[config.mk]
export PLATFORM = asap7
export DESIGN_NAME = param_fifo
export DESIGN_NICKNAME = d
export VERILOG_FILES = /design/src/rtl/param_fifo.sv
export SDC_FILE = /design/constraint.sdc
export NUM_CORES = 1
export LEC_CHECK = 0
export BUFFER_PORTS_ARGS = -buffer_cell BUFx3_ASAP7_75t_R
export CAP_MARGIN = 5
export CORE_ASPECT_RATIO = 1.25
export CORE_MARGIN = 1
export CORE_UTILIZATION = 61
export CORNER = BC
export CTS_BUF_LIST = BUFx16f_ASAP7_75t_R
export CTS_CLUSTER_DIAMETER = 30
export DETAILED_ROUTE_END_ITERATION = 10
export PLACE_DENSITY = 0.82
export SLEW_MARGIN = 20
export SYNTH_ARGS = -nofsm -noshare
export SYNTH_HDL_FRONTEND = slang
export SYNTH_SLANG_ARGS = --single-unit
[constraint.sdc]
# times in ps, capacitances in fF
create_clock -name clk -period 330 [get_ports clk]
set_input_delay 33 -clock clk [delete_from_list [all_inputs] [get_ports clk]]
set_output_delay 33 -clock clk [all_outputs]
set_load 3 [all_outputs]
[src/rtl/param_fifo.sv]
// Parametrised single-clock FIFO with occupancy count, almost-full/almost-empty
// thresholds, overflow/underflow pulses and an optional first-word-fall-through read.
//
// Ports:
//   clk           rising-edge clock
//   rst           asynchronous reset, active-low
//   data_in       write data, sampled when we=1
//   we, re        write / read requests
//   data_out      read data (registered in both read modes)
//   fifo_full     count == DEPTH
//   fifo_empty    count == 0
//   almost_full   count >= AFULL_TH
//   almost_empty  count <= AEMPTY_TH
//   count         occupancy, 0..DEPTH
//   overflow      one-cycle pulse for a rejected write
//   underflow     one-cycle pulse for a rejected read
module param_fifo #(
    parameter int unsigned WIDTH     = 16,
    parameter int unsigned DEPTH     = 8,
    parameter int unsigned AFULL_TH  = 6,
    parameter int unsigned AEMPTY_TH = 1,
    parameter int unsigned FWFT      = 0
) (
    input  logic                     clk,
    input  logic                     rst,
    input  logic [WIDTH-1:0]         data_in,
    input  logic                     we,
    input  logic                     re,
    output logic [WIDTH-1:0]         data_out,
    output logic                     fifo_full,
    output logic                     fifo_empty,
    output logic                     almost_full,
    output logic                     almost_empty,
    output logic [$clog2(DEPTH):0]   count,
    output logic                     overflow,
    output logic                     underflow
);

    localparam int unsigned AW = $clog2(DEPTH);
    localparam int unsigned CW = AW + 1;

    logic [WIDTH-1:0] mem [DEPTH];
    logic [AW-1:0]    wr_ptr;
    logic [AW-1:0]    rd_ptr;

    logic             rd_ok;
    logic             wr_ok;
    logic [CW-1:0]    count_next;
    logic [AW-1:0]    head_ptr_next;
    logic [WIDTH-1:0] head_next;
    logic [WIDTH-1:0] data_next;

    // Accept decisions, next occupancy and next data_out from pre-edge state
    always_comb begin
        rd_ok = re & (count != '0);
        wr_ok = we & ((count != CW'(DEPTH)) | rd_ok);

        count_next = count;
        case ({wr_ok, rd_ok})
            2'b10:   count_next = count + CW'(1);
            2'b01:   count_next = count - CW'(1);
            default: count_next = count;
        endcase

        // Head word after this edge; bypass the memory when the head slot is being written now
        head_ptr_next = rd_ptr + AW'(rd_ok);
        if (wr_ok && (head_ptr_next == wr_ptr)) begin
            head_next = data_in;
        end else begin
            head_next = mem[head_ptr_next];
        end

        data_next = data_out;
        if (FWFT != 0) begin
            // Present the head whenever non-empty; hold the last word while empty
            if (count_next != '0) begin
                data_next = head_next;
            end
        end else if (rd_ok) begin
            data_next = mem[rd_ptr];
        end
    end

    // Storage array; contents survive reset
    always_ff @(posedge clk) begin
        if (wr_ok) begin
            mem[wr_ptr] <= data_in;
        end
    end

    // Pointers, occupancy, flags, data and error pulses
    always_ff @(posedge clk or negedge rst) begin
        if (!rst) begin
            wr_ptr       <= '0;
            rd_ptr       <= '0;
            count        <= '0;
            data_out     <= '0;
            fifo_full    <= 1'b0;
            fifo_empty   <= 1'b1;
            almost_full  <= 1'b0;
            almost_empty <= 1'b1;
            overflow     <= 1'b0;
            underflow    <= 1'b0;
        end else begin
            if (wr_ok) begin
                wr_ptr <= wr_ptr + AW'(1);
            end
            if (rd_ok) begin
                rd_ptr <= rd_ptr + AW'(1);
            end
            count        <= count_next;
            data_out     <= data_next;
            fifo_full    <= (count_next == CW'(DEPTH));
            fifo_empty   <= (count_next == '0);
            almost_full  <= (count_next >= CW'(AFULL_TH));
            almost_empty <= (count_next <= CW'(AEMPTY_TH));
            overflow     <= we & ~wr_ok;
            underflow    <= re & ~rd_ok;
        end
    end

endmodule

==> results of run 1 <==
[synth_stat cells, types with 14 or more instances]
library cell | n | area [sq um]
AND3x1 | 18 | 1.57
AO21x1 | 97 | 8.49
BUFx2 | 30 | 2.19
BUFx6f | 14 | 2.04
DFFASRHQNx1 | 32 | 12.1
DFFHQNx1 | 128 | 37.3
INVx1 | 98 | 4.29
NAND2x1 | 111 | 9.71
NOR2x1 | 85 | 7.44
OA211x2 | 69 | 8.05
OA21x2 | 56 | 5.72
OR3x1 | 34 | 2.97
[registers in the layout, indices dropped and copies added (netlist names)]
register	flops
mem	128
data_out	16
count	4
rd_ptr	3
wr_ptr	3
almost_empty	1
almost_full	1
fifo_empty	1
fifo_full	1
overflow	1
underflow	1
[cells by family after synthesis]
logic type	Yosys count	share of synthesized area, %
and+or+nand+nor	273	22.8
xor gates and xnor gates	8	1.18
AOI/OAI and AO/OA	229	21.3
other	1	0.0401
DFF	160	45.4
adders and majority gates	1	0.187
buffers and inverters	154	9.07
[worst max-delay path, delay by kind of cell, from the launching register on]
kind	cells	cell delay (ps)
compound gates	4	87
simple gates	2	76
flops	1	68
fa+ha+maj	1	37
[through the flow]
step / hold WS (ps) / setup slack (ps) / instances / util (%)
floorplan: 7.21 / 79.5 / 857 / -
global placement: 42.9 / 56.5 / 964 / 63.8
detailed placement: 42.8 / 48.8 / 964 / 63.8
CTS: 1.84 / 45.9 / 997 / 67.9
global route: 0.566 / 31.8 / 997 / 67.9
finish: 2.85 / 43.1 / 997 / 67.9
[layer usage]
metal / part of all wire (%) / global-route usage [%] / vias to the layer above / wire length (um)
M1: - / - / 2777 / -
M2: 36 / 23.6 / 3767 / 692
M3: 51 / 21.1 / 388 / 975
M4: 11 / 3.23 / 32 / 214
M5: 1.5 / 2.16 / 0 / 29
M6: 0 / 0 / 0 / 0
M7: 0 / 0 / - / 0
[area by class of cell]
cell class,instances,share of cell area [%]
tap,110,2.68
clock buffer,20,5.35
sequential,160,41.3
inverter,98,3.58
multi-input combinational,511,41.4
tie,32,1.17
clock inverter,12,0.633
timing repair buffer,54,3.98
[cell usage in the layout, fill, tap and decap left out, types with 2 or more instances in the layout]
cell type	Yosys	routed
DFFHQNx1	128	128
NAND2x1	111	111
INVx1	98	102
AO21x1	97	97
NOR2x1	85	85
OA211x2	69	69
OA21x2	56	56
BUFx3	6	52
OR3x1	34	34
DFFASRHQNx1	32	32
TIEHIx1	1	32
BUFx16f	0	20
AND3x1	18	18
XNOR2x2	8	8
AND2x2	6	6
INVx3	0	5
AND3x4	4	4
OR2x2	3	3
OR5x1	3	3
OAI21x1	3	3
AND4x1	2	2
OR4x2	2	2
AOI21x1	2	2
INVx2	0	2
[worst min-delay path by stage]
stage	start	to	slack, ps	depth (start not counted)
floorplan	rst	almost_empty$_DFF_PN1_	7	0
global placement	rst	count[3]$_DFF_PN0_	43	1
detailed placement	rst	almost_full$_DFF_PN0_	43	1
CTS	re	underflow$_DFF_PN0_	2	2
global route	re	underflow$_DFF_PN0_	0.6	2
finish	data_in[13]	mem[5][13]$_DFFE_PP_	3	2
[timing repair]
action	4_1_cts	5_1_grt
endpoints found under the setup margin	0	0
hold endpoints to repair	22	0
hold buffers	1	0
[power breakdown]
part | total [mW] | switching, mW | internal, mW
Clock | 0.882 | 0.318 | 0.564
Sequential | 1.67 | 0.284 | 1.38
Combinational | 1.90 | 0.871 | 1.03
Total | 4.45 | 1.47 | 2.98
==> reports/results.ini, run 1 <==
[final_layout]
regArea_sq_um = 49.5
fillCellCount = 875
area_delta_synth_final_pct = 10.0
n_antenna_cell = 0
fin_area_sq_um = 120
nets = 895
drive_gt1_share_pct = 26.3
multi_input_area_sq_um = 49.6

[clocking]
cts_resized = 0
clock_sinks = 160
clkSlewWorstSetupHoldPaths_ps = 10
cts_made_buffers = 17
post-cts-setup-buffers = 0
clk_path_buf_depth = 2
tritoncts = done
htree_num_levels = 4
clk_latency_ps = 49
cts_root_buffer = BUFx16f

[yosys]
syn_inst = 826
yosys.cell_types.count = 33
synth-seq-cells = 160
async_reset_ff_share_pct = 20.0
avgSynthCellArea_sq_um = 0.132
synth_top_flop_cell = DFFHQNx1
yosysWarnings = 1
ys_seq_area_share_pct = 45.4
synth_area_sq_um = 109

[global_route]
grt_max_degree = 66
grt_pass1_vias = 6469
grt_usage_pct = 10.3
grt_pass1_wl_mm = 3.11
overflow = 0

[worst_setup_path]
critPathArrivalTime_ps = 317
reg2reg_to = fifo_full$_DFF_PN0_
crit_top_cell = OA211x2
worst-setup-path-type = flip-flop to flip-flop
start_kind = flip-flop
crit_path_max_fanout = 9
ff2ff_path_depth = 7
crit_required_ps = 360
crit_start = count[2]$_DFF_PN0_
cp_slowest_cell = DFFASRHQNx1
rrSetupSlack_ps = 43
critPathCaptureType = flip-flop
path_cells = NAND3x2 > OA211x2 > FAx1 > OR5x1 > OAI21x1 > OA211x2 > OA21x2
crit_path_max_incr_delay_ps = 68
reg2reg_from = count[2]$_DFF_PN0_
crit_path_end = fifo_full$_DFF_PN0_

[power_and_ir_drop]
powerDensity_mw_per_mm2 = 37100
ir_drop_uv = 9340
finalPower_mw = 4.45
p_leak_nw = 70.2

[sta]
slew_headroom_pct = 61.0
slew_violations = 0
hold_viol = 0
max_freq_mhz = 3490
rsz0062_at_grt = no
fin_tns_setup_ps = 0
setup_viol_count_final = 0
fin_crit_ps = 287
finClkSkew_ps = 6.96
worstMarginPinSlew_ps = 125
finalCritPeriodShare_pct = 86.9

[floorplanning]
fp-row-count = 55
dieHeight_um = 16.9
dieArea_sq_um = 236
ios = 46
initial_utilization_pct = 61.8
dieWidth_um = 14.0
core_sq_um = 176

[placed_design]
place_area_sq_um = 113
io_buffers = 45
hpwlAfterDp_mm = 1.21
gp_congestion = 0.553

[route]
firstDrtPassIters = 4
wirelength_mm = 1.91
wire_per_inst_um = 1.92
drt_iter0_drc = 163
vias_per_cell = 6.98
routed-via-count = 6964
route.detailed.drc = 0
drtAntennaViolNets = 0

[run]
max-cap-violations = 0

[outcome]
status = complete, no violations

[worst_hold_path]
hold_class = primary input to flip-flop

Note: power is estimated with default switching activity, not from simulation.
==> run 2: changes to the inputs <==
Settings changed: CORE_UTILIZATION 61 to 55, CTS_BUF_LIST BUFx16f_ASAP7_75t_R to unset, PLACE_DENSITY 0.82 to 0.75.
==> run 2 against run 1 <==
Sequential power is essentially flat. Clock skew shrank 1.6 ps. Non-clock buffer count grew 42. Global-route usage shrank 0.86 points. Combinational power is essentially flat. Clock-buffer cell count grew 1. First-iteration DRC count shrank 14%. Highest routed layer unchanged.
==> reports/results.ini, run 2 (synthesized netlist as in run 1, its figures left out) <==
[worst_setup_path]
critPathArrivalTime_ps = 333  ; +16 ps
cp_slowest_cell = DFFASRHQNx1
crit_path_max_incr_delay_ps = 69  ; about the same
reg2reg_to = fifo_empty$_DFF_PN1_
rrSetupSlack_ps = 47  ; +4 ps
ff2ff_path_depth = 7  ; unchanged
crit_path_max_fanout = 9  ; unchanged
crit_family = compound AO/OA/AOI/OAI gates
cp_num_cells = 7  ; unchanged
path_cells = NAND3x2 > OA211x2 > FAx1 > OR5x1 > OAI21x1 > OA211x2 > OA21x2
crit_required_ps = 380  ; +20 ps
crit_start = count[2]$_DFF_PN0_
critPathBufInv = 0  ; unchanged
start_kind = flip-flop
crit_path_end = fifo_empty$_DFF_PN1_
reg2reg_from = count[2]$_DFF_PN0_
worst-setup-path-type = flip-flop to flip-flop
crit_top_cell = OA211x2
critPathCaptureType = flip-flop

[final_layout]
fin_area_sq_um = 121  ; +0.75%
area_delta_synth_final_pct = 10.8
largest_reg_flops = 128  ; unchanged
reg_top3 = mem (128), data_out (16), count (4)
layout_common_cells = DFFHQNx1, NAND2x1, INVx1, AO21x1, NOR2x1
nets = 937  ; +4.7%
drive_gt1_share_pct = 30.0  ; +3.8 points
final_common_cell = DFFHQNx1
fillCellCount = 1029  ; +18%
n_antenna_cell = 0  ; unchanged
max_flop_register = mem

[global_route]
grt_usage_pct = 9.41  ; -0.86 points
grt_pass1_vias = 6522  ; +0.82%
grt_max_degree = 63  ; -4.5%
grt_pass1_wl_mm = 3.16  ; +1.5%
overflow = 0  ; unchanged

[clocking]
cts_root_buffer = BUFx4
clkSlewWorstSetupHoldPaths_ps = 13  ; +2 ps
clk_latency_ps = 65  ; +15 ps
clock_sinks = 160  ; unchanged
clk_path_buf_depth = 2  ; unchanged
cts_made_buffers = 17  ; unchanged
cts_resized = 0  ; unchanged
htree_num_levels = 4  ; unchanged
tritoncts = done

[route]
route.detailed.drc = 0  ; unchanged
m4_wirelength_um = 161  ; -25%
firstDrtPassIters = 4  ; unchanged
top_layer_used = M5
wirelength_mm = 1.95  ; +1.7%
drt_iter0_drc = 140  ; -14%
drtAntennaViolNets = 0  ; unchanged
m3_length_mm = 1.01  ; +3.8%
routed-via-count = 7115  ; +2.2%
vias_per_cell = 6.82  ; -2.3%
wl_m2_um = 735  ; +6.2%
wire_per_inst_um = 1.86  ; -2.8%

[placed_design]
gp_congestion = 0.536  ; -3.1%
place_area_sq_um = 113  ; +0.10%
hpwlAfterDp_mm = 1.23  ; +1.8%
place_ws_ps = 50.1  ; +1.29 ps
io_buffers = 45  ; unchanged

[floorplanning]
fp-row-count = 57  ; +3.6%
initial_utilization_pct = 56.5  ; -5.2 points
dieWidth_um = 14.6  ; +4.6%
dieArea_sq_um = 259  ; +9.5%
core_sq_um = 193  ; +9.3%
dieHeight_um = 17.7  ; +4.7%
ios = 46  ; unchanged

[sta]
fin_tns_setup_ps = 0  ; unchanged
max_freq_mhz = 3540  ; +1.5%
slew_violations = 0  ; unchanged
finalCritPeriodShare_pct = 85.7  ; -1.3 points
rsz0062_at_grt = no
worstMarginPinSlew_ps = 118  ; -6.52 ps
finClkSkew_ps = 5.41  ; -1.56 ps
setup_slack_ps = 47.3  ; +4.17 ps
fin_crit_ps = 283  ; -4.17 ps
slew_headroom_pct = 63.0  ; +2.0 points
setup_viol_count_final = 0  ; unchanged
hold_viol = 0  ; unchanged

[outcome]
status = complete, no violations

[run]
max-cap-violations = 0  ; unchanged

[power_and_ir_drop]
ir_drop_uv = 8210  ; -12%
powerDensity_mw_per_mm2 = 34900  ; -6.1%
p_leak_nw = 69.5  ; -0.98%
finalPower_mw = 4.21  ; -5.4%

[worst_hold_path]
hold_class = primary input to flip-flop
min_from = data_in[13]

-- run 2: final cells by class --
cell class              count  area (sq um)  area share, %
multi-input cells         511          49.6           41.0
clock inverters            11         0.991          0.821
clock buffers              21          3.91           3.24
inverters                  98          4.29           3.55
well taps                 114          3.32           2.75
tie cells                  32          1.40           1.16
repair buffers             96          7.83           6.48
flip-flops and latches    160          49.5           41.0
-- run 2: how the worst min path moves through the flow --
stage / endpoint / slack [ps] / cells past startpoint
detailed placement: count[3]$_DFF_PN0_ / 44 / 1
global route: mem[7][13]$_DFFE_PP_ / 4 / 4
finish: mem[7][13]$_DFFE_PP_ / 7 / 4
global placement: count[3]$_DFF_PN0_ / 43 / 1
floorplan: almost_empty$_DFF_PN1_ / 7 / 0
CTS: mem[6][9]$_DFFE_PP_ / 0.05 / 3
-- run 2: power by group --
group	internal, mW	leakage [nW]	switching, mW	total [mW]
clock network	0.346	4.39	0.295	0.641
logic	1.03	42.3	0.871	1.91
registers	1.38	22.8	0.284	1.67
total	2.76	69.5	1.45	4.21
-- run 2: through the flow --
stage	std cells	utilization [%]	hold WS, ps
2_1_floorplan	857	-	7.21
3_3_place_gp	968	58.5	42.7
3_5_place_dp	968	58.5	43.5
4_1_cts	1033	62.3	0.0474
5_1_grt	1043	62.6	3.91
6_report	1043	62.6	6.97
-- run 2: routing by layer --
| metal | GRT usage [%] | up-vias |
|---|---|---|
| M1 | - | 2861 |
| M2 | 21.3 | 3882 |
| M3 | 19.9 | 337 |
| M4 | 2.53 | 35 |
| M5 | 2.09 | 0 |
| M6 | 0 | 0 |
| M7 | 0 | - |
-- run 2: tightest hold or removal path, cell delays in order --
cell and delay (ps):
BUFx2 10, BUFx2 12, BUFx3 12, OA21x2 16
-- run 2: timing repair --
item / CTS / global route
endpoints found under the hold margin: 160 / 51
setup buffers: 0 / 0
hold buffers: 33 / 10
==> run 3: changes to the inputs <==
Settings changed: CELL_PAD_IN_SITES_DETAIL_PLACEMENT set to 0, CELL_PAD_IN_SITES_GLOBAL_PLACEMENT set to 1, CORE_UTILIZATION 55 to 49, PLACE_DENSITY 0.75 to unset, PLACE_DENSITY_LB_ADDON set to 0.1.
==> run 3 against run 2 <==
Cell count grew 0.38%. Total power grew 3.5%. Routed wire length grew 4.6%. Sequential cell count is the same. Combinational power is essentially flat. Register-to-register slack lost 2 ps. Non-clock buffer count shrank 4. Clock skew shrank 2.4 ps. Maximum frequency shrank 0.59%. Global-route usage shrank 0.39 points.
==> reports/results.ini, run 3 (synthesized netlist as in run 1, its figures left out) <==
[worst_setup_path]
crit_family = compound AO/OA/AOI/OAI gates
crit_required_ps = 377  ; -3 ps
critPathArrivalTime_ps = 332  ; about the same
cp_slowest_cell = DFFASRHQNx1
start_kind = flip-flop
worst-setup-path-type = flip-flop to flip-flop
path_cells = NAND3x2 > OA211x2 > FAx1 > OR5x1 > OAI21x1 > OA211x2 > OA21x2
crit_path_max_incr_delay_ps = 69  ; about the same
critPathCaptureType = flip-flop
crit_path_max_fanout = 9  ; unchanged
crit_top_cell = OA211x2
critPathBufInv = 0  ; unchanged

[route]
m4_wirelength_um = 141  ; -12%
drtAntennaViolNets = 0  ; unchanged
wire_per_inst_um = 1.94  ; +4.2%
firstDrtPassIters = 6  ; +2
routed-via-count = 7034  ; -1.1%
route.detailed.drc = 0  ; unchanged
vias_per_cell = 6.72  ; -1.5%
drt_iter0_drc = 150  ; +7.1%
wirelength_mm = 2.04  ; +4.6%
m3_length_mm = 1.01  ; -0.20%
wl_m2_um = 853  ; +16%

[global_route]
overflow = 0  ; unchanged
grt_pass1_wl_mm = 3.24  ; +2.4%
grt_pass1_vias = 6461  ; -0.94%
grt_usage_pct = 9.02  ; -0.39 points
grt_max_degree = 90  ; +43%

[floorplanning]
dieWidth_um = 15.3  ; +5.1%
core_sq_um = 219  ; +13%
ios = 46  ; unchanged
fp-row-count = 61  ; +7.0%
initial_utilization_pct = 49.8  ; -6.7 points
dieArea_sq_um = 286  ; +11%
dieHeight_um = 18.7  ; +5.3%

[final_layout]
nets = 933  ; -0.43%
drive_gt1_share_pct = 29.7  ; -0.30 points
final_common_cell = DFFHQNx1
layout_common_cells = DFFHQNx1, NAND2x1, INVx1, AO21x1, NOR2x1
reg_top3 = mem (128), data_out (16), count (4)
largest_reg_flops = 128  ; unchanged
regArea_sq_um = 49.5  ; unchanged
area_delta_synth_final_pct = 12.0
fillCellCount = 1143  ; +11%
multi_input_area_sq_um = 49.6  ; unchanged
n_antenna_cell = 0  ; unchanged
max_flop_register = mem

[sta]
whs_ps = 1.54  ; -5.43 ps
slew_violations = 0  ; unchanged
finalCritPeriodShare_pct = 86.2  ; +0.51 points
finClkSkew_ps = 3.00  ; -2.41 ps
worstMarginPinSlew_ps = 165  ; +46.3 ps
slew_headroom_pct = 48.5  ; -14 points
fin_tns_setup_ps = 0  ; unchanged
setup_viol_count_final = 0  ; unchanged
max_freq_mhz = 3520  ; -0.59%
hold_viol = 0  ; unchanged
rsz0062_at_grt = no
fin_crit_ps = 284  ; +1.68 ps

[power_and_ir_drop]
swShare_pct = 33.3  ; -1.1 points
ir_drop_uv = 8630  ; +5.1%
powerDensity_mw_per_mm2 = 35700  ; +2.4%
seq_power_share_pct = 38.1  ; -1.4 points
p_leak_nw = 70.8  ; +1.8%
combPwrFrac_pct = 44.0  ; -1.2 points
switchingPower_mw = 1.45  ; +0.17%
pwr-share-clk_pct = 17.9  ; +2.7 points
intPower_mw = 2.90  ; +5.2%

[clocking]
clk_path_buf_depth = 2  ; unchanged
tritoncts = done
post-cts-setup-buffers = 0  ; unchanged
clk_latency_ps = 62  ; -3 ps
cts_resized = 0  ; unchanged
htree_num_levels = 4  ; unchanged
cts_root_buffer = BUFx4
cts_made_buffers = 17  ; unchanged
clkSlewWorstSetupHoldPaths_ps = 12  ; about the same
clock_sinks = 160  ; unchanged

[placed_design]
io_buffers = 45  ; unchanged
hpwlAfterDp_mm = 1.25  ; +1.6%
gp_congestion = 0.548  ; +2.2%

[worst_hold_path]
hold_class = primary input to flip-flop

[outcome]
status = complete, no violations

[run]
max-cap-violations = 0  ; unchanged

==> run 3: cell type report <==
| cell class | instances | area share (%) |
|---|---|---|
| multi-input cells | 511 | 40.6 |
| flip-flops and latches | 160 | 40.5 |
| repair buffers | 92 | 6.21 |
| clock buffers | 25 | 4.48 |
| inverters | 98 | 3.51 |
| well taps | 122 | 2.92 |
| tie cells | 32 | 1.15 |
| clock inverters | 7 | 0.562 |
==> run 3: worst paths after layout <==
path / start / endpoint / slack [ps] / cells after the start
worst max register to register: count[2]$_DFF_PN0_ / fifo_empty$_DFF_PN1_ / 46 / 7
worst min register to register: mem[3][15]$_DFFE_PP_ / mem[3][15]$_DFFE_PP_ / 45 / 2
worst max-delay path: count[2]$_DFF_PN0_ / fifo_empty$_DFF_PN1_ / 46 / 7
max in group asynchronous: rst / fifo_empty$_DFF_PN1_ / 271 / 3
worst min-delay path: data_in[7] / mem[6][7]$_DFFE_PP_ / 2 / 3
min in group asynchronous: rst / count[3]$_DFF_PN0_ / 8 / 3
==> run 3: worst min-delay path, stage by stage <==
cell and delay (ps):
BUFx2 11, BUFx3 16, AO21x1 16
==> run 3: through the flow <==
| stage | total power, mW | std cells | area, sq um | worst slack (ps) | utilization [%] |
|---|---|---|---|---|---|
| CTS | 4.37 | 1044 | 122 | 47.4 | 55.7 |
| floorplan | 3.39 | 857 | 110 | 79.5 | - |
| global placement | 3.56 | 975 | 113 | 56.0 | 51.6 |
| detailed placement | 3.58 | 975 | 113 | 50.6 | 51.6 |
| finish | 4.36 | 1047 | 122 | 45.6 | 55.8 |
| global route | 4.50 | 1047 | 122 | 36.4 | 55.8 |
==> run 3: power groups by stage <==
stage	combinational [mW]	sequential, mW	clock (mW)
after global routing	2.01	1.68	0.811
final	1.92	1.66	0.782
after global placement	1.88	1.68	0
after detailed placement	1.90	1.68	0
after CTS	1.92	1.66	0.789
after floorplan	1.75	1.64	0
==> run 3: repair_timing <==
| action | in CTS | in global routing |
|---|---|---|
| setup endpoints to repair | 0 | 0 |
| endpoints found under the hold margin | 160 | 6 |
| hold buffers | 37 | 3 |
==> run 3: layer usage <==
metal	track usage [%]	up-vias	part of all wire, %
M7	0	-	0
M6	0	0	0
M5	2.17	0	1.5
M4	2.50	34	6.9
M3	18.4	288	50
M2	21.1	3859	42
M1	-	2853	-
